## config.mk

```make
export PLATFORM = asap7
export DESIGN_NAME = boreal_xbar_rr
export DESIGN_NICKNAME = d
export VERILOG_FILES = /design/src/rtl/boreal_pkg.sv /design/src/rtl/boreal_rr_arbiter.sv /design/src/rtl/boreal_xbar_rr.sv
export SDC_FILE = /design/constraint.sdc
export NUM_CORES = 1
export LEC_CHECK = 0
export ABC_CLOCK_PERIOD_IN_PS = 725
export BUFFER_PORTS_ARGS = -buffer_cell BUFx2_ASAP7_75t_R
export CORE_ASPECT_RATIO = 1.5
export CORE_MARGIN = 1
export CORE_UTILIZATION = 54
export CORNER = TC
export DETAILED_ROUTE_END_ITERATION = 8
export PLACE_DENSITY = 0.86
export SYNTH_ARGS = -nofsm -noshare
export SYNTH_HDL_FRONTEND = slang
export SYNTH_SLANG_ARGS = --single-unit
```

## constraint.sdc

```tcl
# times in ps, capacitances in fF
create_clock -name clk -period 725 [get_ports clk]
set_clock_uncertainty 5 [all_clocks]
set_input_delay 72.5 -clock clk [delete_from_list [all_inputs] [get_ports clk]]
set_output_delay 72.5 -clock clk [all_outputs]
set_load 5 [all_outputs]
```

## src/rtl/boreal_pkg.sv

```systemverilog
// Shared types and constants for the Boreal round-robin crossbar.
// The default slave map describes the standard nine-slave SoC layout.
package boreal_pkg;

    localparam int unsigned AW = 32;
    localparam int unsigned DW = 32;
    localparam int unsigned SW = 4;

    localparam int unsigned DEF_NS = 9;

    typedef enum logic [1:0] {
        StIdle,
        StBusy,
        StResp
    } state_t;

    // Slave order: ROM, SRAM, DMA, vector, AI mailbox, DVM, gate regs, ledger, privileged I/O.
    localparam logic [DEF_NS*AW-1:0] DEF_SLV_BASE = {
        32'h2000_0000, 32'h1005_0000, 32'h1004_0000, 32'h1003_0000, 32'h1002_0000,
        32'h1001_0000, 32'h1000_0000, 32'h0000_1000, 32'h0000_0000
    };

    localparam logic [DEF_NS*AW-1:0] DEF_SLV_MASK = {
        32'hF000_0000, 32'hFFFF_0000, 32'hFFFF_0000, 32'hFFFF_0000, 32'hFFFF_0000,
        32'hFFFF_0000, 32'hFFFF_0000, 32'hFFFF_F000, 32'hFFFF_F000
    };

    localparam logic [DEF_NS-1:0] DEF_PRIV_SLV = 9'h100;

endpackage

```

## src/rtl/boreal_rr_arbiter.sv

```systemverilog
// Rotating-priority encoder: grants the first requester at or after ptr+1, wrapping.
module boreal_rr_arbiter #(
    parameter int unsigned NM = 2,
    parameter int unsigned IW = (NM > 1) ? $clog2(NM) : 1
) (
    input  logic [NM-1:0] req,
    input  logic [IW-1:0] ptr,
    output logic [NM-1:0] gnt,
    output logic [IW-1:0] idx,
    output logic          valid
);

    int unsigned j;

    always_comb begin
        gnt   = '0;
        idx   = '0;
        valid = 1'b0;
        j     = 0;
        for (int unsigned i = 1; i <= NM; i++) begin
            j = (int'(ptr) + i) % NM;
            if (!valid && req[j]) begin
                valid  = 1'b1;
                gnt[j] = 1'b1;
                idx    = IW'(j);
            end
        end
    end

endmodule

```

## src/rtl/boreal_xbar_rr.sv

```systemverilog
// NM-master to NS-slave registered crossbar with round-robin arbitration, transaction
// locking, privileged-slave protection and a slave-response timeout.
module boreal_xbar_rr
    import boreal_pkg::*;
#(
    parameter int unsigned         NM       = 2,
    parameter int unsigned         NS       = 9,
    parameter logic [NS*AW-1:0]    SLV_BASE = DEF_SLV_BASE,
    parameter logic [NS*AW-1:0]    SLV_MASK = DEF_SLV_MASK,
    parameter logic [NS-1:0]       PRIV_SLV = DEF_PRIV_SLV,
    parameter logic [NM-1:0]       PRIV_MST = NM'(2'b10),
    parameter int unsigned         TIMEOUT  = 64
) (
    input  logic               clk,
    input  logic               rst,
    input  logic [NM-1:0]      m_req,
    input  logic [NM-1:0]      m_wr,
    input  logic [NM*AW-1:0]   m_addr,
    input  logic [NM*DW-1:0]   m_wdata,
    input  logic [NM*SW-1:0]   m_strb,
    output logic [NM*DW-1:0]   m_rdata,
    output logic [NM-1:0]      m_ack,
    output logic [NM-1:0]      m_err,
    output logic [NS-1:0]      s_sel,
    output logic               s_wr,
    output logic [AW-1:0]      s_addr,
    output logic [DW-1:0]      s_wdata,
    output logic [SW-1:0]      s_strb,
    input  logic [NS*DW-1:0]   s_rdata,
    input  logic [NS-1:0]      s_ack,
    output logic [NM-1:0]      grant,
    output logic               timeout_evt
);

    localparam int unsigned MW = (NM > 1) ? $clog2(NM) : 1;
    localparam int unsigned KW = (NS > 1) ? $clog2(NS) : 1;
    localparam int unsigned CW = (TIMEOUT > 0) ? $clog2(TIMEOUT + 1) : 1;
    localparam logic [CW-1:0] TO_VAL = CW'(TIMEOUT);

    state_t        state;
    logic [MW-1:0] ptr;
    logic [MW-1:0] g;
    logic [KW-1:0] slv;
    logic [CW-1:0] cnt;
    logic [CW-1:0] cnt_inc;

    logic [NM-1:0] arb_gnt;
    logic [MW-1:0] arb_idx;
    logic          arb_valid;

    logic [AW-1:0] win_addr;
    logic          dec_hit;
    logic [KW-1:0] dec_idx;
    logic          priv_block;

    boreal_rr_arbiter #(
        .NM (NM),
        .IW (MW)
    ) u_arb (
        .req   (m_req),
        .ptr   (ptr),
        .gnt   (arb_gnt),
        .idx   (arb_idx),
        .valid (arb_valid)
    );

    assign win_addr = m_addr[arb_idx*AW +: AW];
    assign cnt_inc  = cnt + CW'(1);

    // Walk downwards so the lowest-index matching slave is the one left standing.
    always_comb begin
        dec_hit = 1'b0;
        dec_idx = '0;
        for (int k = NS - 1; k >= 0; k--) begin
            if ((win_addr & SLV_MASK[k*AW +: AW]) == SLV_BASE[k*AW +: AW]) begin
                dec_hit = 1'b1;
                dec_idx = KW'(k);
            end
        end
    end

    assign priv_block = PRIV_SLV[dec_idx] && !PRIV_MST[arb_idx];

    always_ff @(posedge clk) begin
        if (rst) begin
            state       <= StIdle;
            ptr         <= MW'(NM - 1);
            g           <= '0;
            slv         <= '0;
            cnt         <= '0;
            m_rdata     <= '0;
            m_ack       <= '0;
            m_err       <= '0;
            s_sel       <= '0;
            s_wr        <= 1'b0;
            s_addr      <= '0;
            s_wdata     <= '0;
            s_strb      <= '0;
            grant       <= '0;
            timeout_evt <= 1'b0;
        end else begin
            m_ack       <= '0;
            m_err       <= '0;
            m_rdata     <= '0;
            timeout_evt <= 1'b0;
            unique case (state)
                StIdle: begin
                    if (arb_valid) begin
                        g     <= arb_idx;
                        grant <= arb_gnt;
                        if (!dec_hit || priv_block) begin
                            state <= StResp;
                            m_ack <= arb_gnt;
                            m_err <= arb_gnt;
                        end else begin
                            state   <= StBusy;
                            slv     <= dec_idx;
                            cnt     <= '0;
                            s_sel   <= NS'(1) << dec_idx;
                            s_wr    <= m_wr[arb_idx];
                            s_addr  <= win_addr;
                            s_wdata <= m_wdata[arb_idx*DW +: DW];
                            s_strb  <= m_strb[arb_idx*SW +: SW];
                        end
                    end
                end
                StBusy: begin
                    if (s_ack[slv] || (TIMEOUT != 0 && cnt_inc == TO_VAL)) begin
                        state   <= StResp;
                        m_ack   <= grant;
                        s_sel   <= '0;
                        s_wr    <= 1'b0;
                        s_addr  <= '0;
                        s_wdata <= '0;
                        s_strb  <= '0;
                        // An ack landing on the timeout cycle still counts as success.
                        if (s_ack[slv]) begin
                            m_rdata[g*DW +: DW] <= s_rdata[slv*DW +: DW];
                        end else begin
                            m_err       <= grant;
                            timeout_evt <= 1'b1;
                        end
                    end else begin
                        cnt <= cnt_inc;
                    end
                end
                StResp: begin
                    ptr   <= g;
                    grant <= '0;
                    state <= StIdle;
                end
                default: state <= StIdle;
            endcase
        end
    end

endmodule
```

# Word level (Yosys, flattened, before mapping)
# Memory sizes are Yosys's and may differ from the RTL's.
# Index checks and enable logic that the tools add are counted.
[word_totals]
mem_bits_rw = 0
input_bits = 439
rom_bits = 16
memories = 1
regBits = 164
latch_bits = 0
wordCells = 152
output_inout_bits = 149
[memory_table]
columns = ["name", "depth", "word_bits", "read_ports", "rd_ports_with_merged_regs", "write_ports", "line", "source"]
rows = [
  ["(no name shown)", 16, 1, 1, 0, 0, "boreal_xbar_rr.sv:82", "assign priv_block = PRIV_SLV[dec_idx] && !PRIV_MST[arb_idx];"],
]
[op_classes]
bitwise = 6
n_mux = 76
n_lt_le_gt_ge = 7
reduce_logical = 21
eq_ne = 15
add_sub_neg = 4
shifts = 7
div = 0
mul = 0
[ops]
columns = ["cell", "n"]
rows = [
  ["288-bit by 10-bit variable part select with 32-bit output", 1],
  ["32-bit two-way mux", 5],
  ["32-bit one-hot mux with 2 select lines", 2],
  ["64-bit by 7-bit variable part select with 32-bit output", 2],
  ["16-bit by 13-bit == test with 1-bit output (second input constant)", 6],
  ["64-bit AND", 1],
  ["32-bit by 34-bit variable shift with 64-bit output (first input constant)", 1],
  ["32-bit by 34-bit variable part select with 64-bit output", 1],
  ["4-bit two-way mux", 12],
  ["6-bit negation with 34-bit output", 1],
  ["32-bit zero test", 1],
  ["1-bit two-way mux", 29],
  ["9-bit two-way mux", 3],
  ["2-bit two-way mux", 11],
  ["7-bit two-way mux", 3],
  ["20-bit by 1-bit == test with 1-bit output (second input constant)", 1],
  ["9-bit one-hot mux with 2 select lines", 1],
  ["2-bit one-hot mux with 2 select lines", 4],
  ["7-bit one-hot mux with 2 select lines", 1],
  ["4-bit by 5-bit less-than comparator with 1-bit output (second input constant)", 2],
  ["1-bit by 4-bit << shifter with 9-bit output (first input constant)", 1],
  ["2-bit != test (second input constant)", 4],
  ["4-bit one-hot mux with 2 select lines", 1],
  ["4-bit AND reduction", 2],
  ["other kinds (23)", 40],
]

# Longest topological paths before layout
[depth]
depth_word = 25
depth_mapped = 11
mapped_depth_nobuf = 8

# Hierarchy
# From an unflattened synthesis, not the netlist that was laid out.
[hier_totals]
hier_cells = 1474
hier_area_um2 = 158.208
[modules_own_cells]
columns = ["module", "n_inst", "area_each_um2", "seq_area_each_um2", "cells_each"]
rows = [
  ["boreal_xbar_rr", 1, 157.741, 47.822, 1469],
  ["boreal_rr_arbiter", 1, 0.467, 0.000, 5],
]

# Least setup slack after synthesis
# No wires, ideal clock.
[synth_path]
path_kind = "input to register"
startpoint = "input m_req[1]"
endpoint = "register s_sel[0]"
setup_time_ps = 20.3
required_ps = 699.7
arrival_ps = 350.5
stages = 11
n_path_buf = 3
path_slack_ps = 349.2
cell_sequence = "INVx2 > AO21x2 > BUFx6f > AOI21x1 > AND4x1 > AO22x2 > OA21x2 > BUFx6f > BUFx4f > AND4x1 > AO32x2"
[synth_between]
elab_chain_cells = 23
elab_cells_between_ends = 53
classes_between = "10 x eq/ne; 2 x shift; 32 x mux; 8 x reduce/logical; 1 x memory"
[synth_lines]
columns = ["element", "line", "source"]
rows = [
  ["from (decl)", "boreal_xbar_rr.sv:16", "input logic [NM-1:0] m_req,"],
  ["1-bit two-way mux (implied by the code) (2 in series)", "boreal_rr_arbiter.sv:22", "if (!valid && req[j]) begin"],
  ["1-bit two-way mux", "boreal_rr_arbiter.sv:22", ""],
  ["1-bit zero test", "boreal_rr_arbiter.sv:22", ""],
  ["1-bit logical AND", "boreal_rr_arbiter.sv:22", ""],
  ["1-bit two-way mux", "boreal_rr_arbiter.sv:22", ""],
  ["64-bit by 7-bit variable part select with 32-bit output", "boreal_xbar_rr.sv:67", "assign win_addr = m_addr[arb_idx*AW +: AW];"],
  ["4-bit by 2-bit == test with 1-bit output", "boreal_xbar_rr.sv:75", "if ((win_addr & SLV_MASK[k*AW +: AW]) == SLV_BASE[k*AW +: AW]) begin"],
  ["4-bit two-way mux (9 in series)", "boreal_xbar_rr.sv:75", ""],
  ["memory read 16 x 1 bit", "--", ""],
  ["1-bit two-way mux (implied by the code)", "boreal_xbar_rr.sv:82", ""],
  ["1-bit logical AND", "boreal_xbar_rr.sv:82", ""],
  ["1-bit logical OR", "boreal_xbar_rr.sv:111", "if (!dec_hit || priv_block) begin"],
  ["2-bit != test (no line)", "--", ""],
  ["4-bit AND reduction (no line)", "--", ""],
  ["to (signal assigned)", "boreal_xbar_rr.sv:119", "s_sel <= NS'(1) << dec_idx;"],
  ["to (decl)", "boreal_xbar_rr.sv:24", "output logic [NS-1:0] s_sel,"],
]
# Parallel ways exist; a longest one is shown, timed or not. The select of a mux whose other input is x is not followed.
# A chain may end at the register's enable or synchronous reset.

# Worst setup path in the final report
[layout_path]
startpoint = "register ptr"
endpoint = "register s_wdata[11]"
[layout_between]
elab_chain_cells = 24
elab_cells_between_ends = 55
classes_between = "2 x add/sub; 10 x eq/ne; 2 x shift; 32 x mux; 8 x reduce/logical; 1 x memory"
[layout_lines]
columns = ["element", "line", "source"]
rows = [
  ["from (decl)", "boreal_xbar_rr.sv:41", "logic [MW-1:0] ptr;"],
  ["from (signal assigned)", "boreal_xbar_rr.sv:87", "ptr <= MW'(NM - 1);"],
  ["from (signal assigned)", "boreal_xbar_rr.sv:148", "ptr <= g;"],
  ["1-bit adder", "boreal_rr_arbiter.sv:21", "j = (int'(ptr) + i) % NM;"],
  ["1-bit two-way mux (implied by the code) (2 in series)", "boreal_rr_arbiter.sv:22", ""],
  ["1-bit two-way mux", "boreal_rr_arbiter.sv:22", ""],
  ["1-bit zero test", "boreal_rr_arbiter.sv:22", ""],
  ["1-bit logical AND", "boreal_rr_arbiter.sv:22", ""],
  ["1-bit two-way mux", "boreal_rr_arbiter.sv:22", ""],
  ["64-bit by 7-bit variable part select with 32-bit output", "boreal_xbar_rr.sv:67", ""],
  ["4-bit by 2-bit == test with 1-bit output", "boreal_xbar_rr.sv:75", ""],
  ["4-bit two-way mux (9 in series)", "boreal_xbar_rr.sv:75", ""],
  ["memory read 16 x 1 bit", "--", ""],
  ["1-bit two-way mux (implied by the code)", "boreal_xbar_rr.sv:82", ""],
  ["1-bit logical AND", "boreal_xbar_rr.sv:82", ""],
  ["1-bit logical OR", "boreal_xbar_rr.sv:111", ""],
  ["2-bit != test (no line)", "--", ""],
  ["4-bit AND reduction (no line)", "--", ""],
  ["to (signal assigned)", "boreal_xbar_rr.sv:122", "s_wdata <= m_wdata[arb_idx*DW +: DW];"],
  ["to (decl)", "boreal_xbar_rr.sv:27", "output logic [DW-1:0] s_wdata,"],
]
# Parallel ways exist; a longest one is shown, timed or not. The select of a mux whose other input is x is not followed.

==> run_results.csv <==
group,metric,value,unit
status,status,"finished clean",
route,wirelength,4910,um
logic_synthesis,synth.cell_area,167,um^2
cells_and_area,instances_no_fill,2172,
sta,rsz0062_at_grt,"no",
placed_design,dpl.cell_count,2141,
global_route,grt-ovfl-total,0,
placed_design,pre_cts_slack,224,ps
global_route,m3_usage,29.2,%
die,core,305,um^2
logic_synthesis,yosys.cell_types.count,33,
global_route,use_m4,9.21,%
die,fp.dieH,23.5,um
cells_and_area,n_antenna_cell,0,
run,max-cap-violations,0,
global_route,grt_pass1_vias,14300,
setup_path,crit_path_start_kind,"flop",
sta,tns,0,ps
logic_synthesis,syn_inst,1510,
logic_synthesis,avgSynthCellArea,0.110,um^2
power_and_ir_drop,p_leak,190,nW
placed_design,gp_congestion,0.610,
cells_and_area,utilization,69.9,%
cells_and_area,area_delta_synth_final,28.1,%
setup_path,timing.rr.end,"s_wdata[11]$_SDFFE_PP0P_",
route,viasPerCell,7.01,
cells_and_area,stdcell_area,213,um^2
setup_path,reg2reg_from,"ptr$_SDFFE_PP1P_",
min_path,hold_class,"in -> reg",
die,num_rows,79,
power_and_ir_drop,powerDensity,4020,mW/mm^2
clock_network,cts_tree,"done",
die,die-area,384,um^2
die,die_x,16.3,um
setup_path,path_max_fanout,82,
setup_path,critical-path-top-delay-family,"compound AO/OA/AOI/OAI gates",
cells_and_area,drive_gt1_share,46.7,%
sta,relSlewSlack,3.87,%
sta,worstMarginPinSlew,308,ps
route,drc,0,
route,via_count,15200,
setup_path,path_buf_inv,2,
logic_synthesis,syn_nets,1949,
setup_path,worstSetupPathType,"reg -> reg",
placed_design,placed_cell_area,206,um^2
sta,final_max_slew_viol_count,0,
min_path,hold_end,"m_rdata[27]$_SDFF_PP0_",
sta,finalSetupViolCount,0,
clock_network,ctsResizeCount,0,
logic_synthesis,seq_area_frac_synth,28.7,%
logic_synthesis,synth-seq-cells,164,
sta,hold_viol_final,0,
placed_design,hpwl,3840,um
global_route,grt_usage,14.9,%
sta,fin_crit,533,ps
clock_network,cts-root-buf,"BUFx8",
setup_path,slowest_stage,"OA211x2",
setup_path,r2r_cells,9,
placed_design,io_buffers,587,
clock_network,cts_buffer_depth,2,
min_path,holdCritStartpoint,"s_rdata[283]",
sta,fmax,1.88,GHz
route,first_iter_violations,444,
global_route,gr-max-usage-layer,"M3",
route,wl_per_cell,2.26,um
clock_network,path_clk_slew,15,ps
global_route,grt.m2_usage,27.9,%
clock_network,htree_levels,4,
global_route,grt_max_degree,138,
clock_network,clk_latency,80,ps
sta,timing.final.ws_setup,192,ps
route,antenna_left,0,
global_route,grt_first_pass_wirelength,7320,um
die,pin_count,588,
min_path,min_path_cells,3,
setup_path,r2r_slack,192,ps
setup_path,cp-end-kind,"flop",
logic_synthesis,yosys_warnings,1,
setup_path,cp.arrival,584,ps
clock_network,cts_hold_buf,0,
clock_network,clkSinkCount,164,
clock_network,postCtsSetupBuffers,0,
clock_network,numCtsBuffers,17,
setup_path,cpPeakStageDelay,95,ps
power_and_ir_drop,ir_drop,2050,uV
cells_and_area,final_nets,2441,
setup_path,required,776,ps
setup_path,cp_cell_sequence,"INVx2 > AO21x2 > AO21x1 > AND4x1 > AO22x2 > OA21x2 > BUFx3 > OA211x2 > AOI211x1",
die,start_util,54.6,%
sta,timing.final.crit_share,73.6,%
route,dr.pass1.iters,6,
-- synth_stat cells (all sizes together) --
| master | n | area share, % |
|---|---|---|
| AND2 | 72 | 3.8 |
| NAND2 | 197 | 10 |
| AOI221 | 1 | 0.12 |
| OR3 | 73 | 3.8 |
| INV | 306 | 8.1 |
| OA211 | 196 | 14 |
| OA21 | 15 | 0.92 |
| AO31 | 2 | 0.28 |
| NOR3 | 2 | 0.19 |
| AO21 | 67 | 3.5 |
| AO32 | 2 | 0.15 |
| AND4 | 6 | 0.37 |
| NAND3 | 1 | 0.096 |
| DFFHQN | 164 | 29 |
| OR2 | 11 | 0.58 |
| AND3 | 12 | 0.63 |
| AOI21 | 75 | 5.2 |
| BUF | 127 | 5.9 |
| OA31 | 2 | 0.26 |
| AOI22 | 32 | 2.8 |
| OR5 | 3 | 0.21 |
| NOR2 | 79 | 4.1 |
| AO22 | 1 | 0.087 |
| OR4 | 8 | 0.49 |
| AND5 | 1 | 0.070 |
| OAI21 | 8 | 0.56 |
| AOI211 | 47 | 4.9 |
-- cell type report --
cell class | count | area [um^2]
clock buffers | 24 | 6.98
clock inverters | 7 | 0.846
fillers | 1574 | 91.8
inverters | 306 | 13.4
multi-input cells | 913 | 95.6
flip-flops and latches | 164 | 47.9
well taps | 158 | 4.61
repair buffers | 600 | 44.1
-- tightest hold or removal path, delay by kind of cell --
family          cells  cell delay [ps]
buf+inv             1               15
compound gates      1               11
simple gates        1               10
-- metal layers --
layer	routed length (um)	vias to the layer above
M6	0	2
M4	875	329
M5	395	4
M7	0	-
M1	-	5953
M3	2270	1261
M2	1380	7670
-- sequential cells by signal (all words and copies together), names as in the netlist, 4 cells and up --
signal	flops
s_addr	32
m_rdata	64
slv	4
s_sel	9
cnt	7
s_strb	4
s_wdata	32
-- power by group --
group          leakage [nW]  total, mW  switching, mW  internal (mW)
registers              36.4      0.307         0.0114          0.295
clock network          11.7      0.328          0.119          0.209
logic                   142      0.222          0.118          0.104
-- layout by cell type, fill, tap and decap left out, types with 16 or more instances in the layout --
master / synthesis / routed
BUFx16f: 0 / 16
OA211x2: 196 / 196
BUFx2: 107 / 587
AO21x1: 64 / 64
AOI22x1: 32 / 32
INVx1: 303 / 302
DFFHQNx1: 164 / 161
NAND2x1: 197 / 197
OR3x1: 73 / 73
NOR2x1: 79 / 79
AND2x2: 72 / 72
AOI21x1: 75 / 75
AOI211x1: 47 / 47
-- per-stage QoR --
step                total power [mW]  hold slack (ps)
floorplan                      0.467             51.4
global placement               0.532             53.1
detailed placement             0.535             52.8
CTS                            0.858             9.60
global route                   0.876             8.96
finish                         0.857             12.0
-- cells by family after synthesis --
logic type,share of synthesized area [%]
buffers and inverters,13.9
AOI/OAI and AO/OA,32.6
DFF,28.7
and+or+nand+nor,24.7
-- how the worst max path moves through the flow --
stage | cells past startpoint | from | slack (ps) | to
6_report | 9 | ptr$_SDFFE_PP1P_ | 192 | s_wdata[11]$_SDFFE_PP0P_
4_1_cts | 7 | slv[0]$_SDFFE_PP0P_ | 224 | s_sel[3]$_SDFFE_PP0P_
3_3_place_gp | 7 | slv[0]$_SDFFE_PP0P_ | 228 | s_sel[3]$_SDFFE_PP0P_
5_1_grt | 9 | ptr$_SDFFE_PP1P_ | 194 | s_wdata[11]$_SDFFE_PP0P_
3_5_place_dp | 7 | slv[0]$_SDFFE_PP0P_ | 224 | s_sel[3]$_SDFFE_PP0P_
2_1_floorplan | 11 | m_req[1] | 349 | s_sel[0]$_SDFFE_PP0P_
Note: power is estimated with default switching activity, not from simulation.
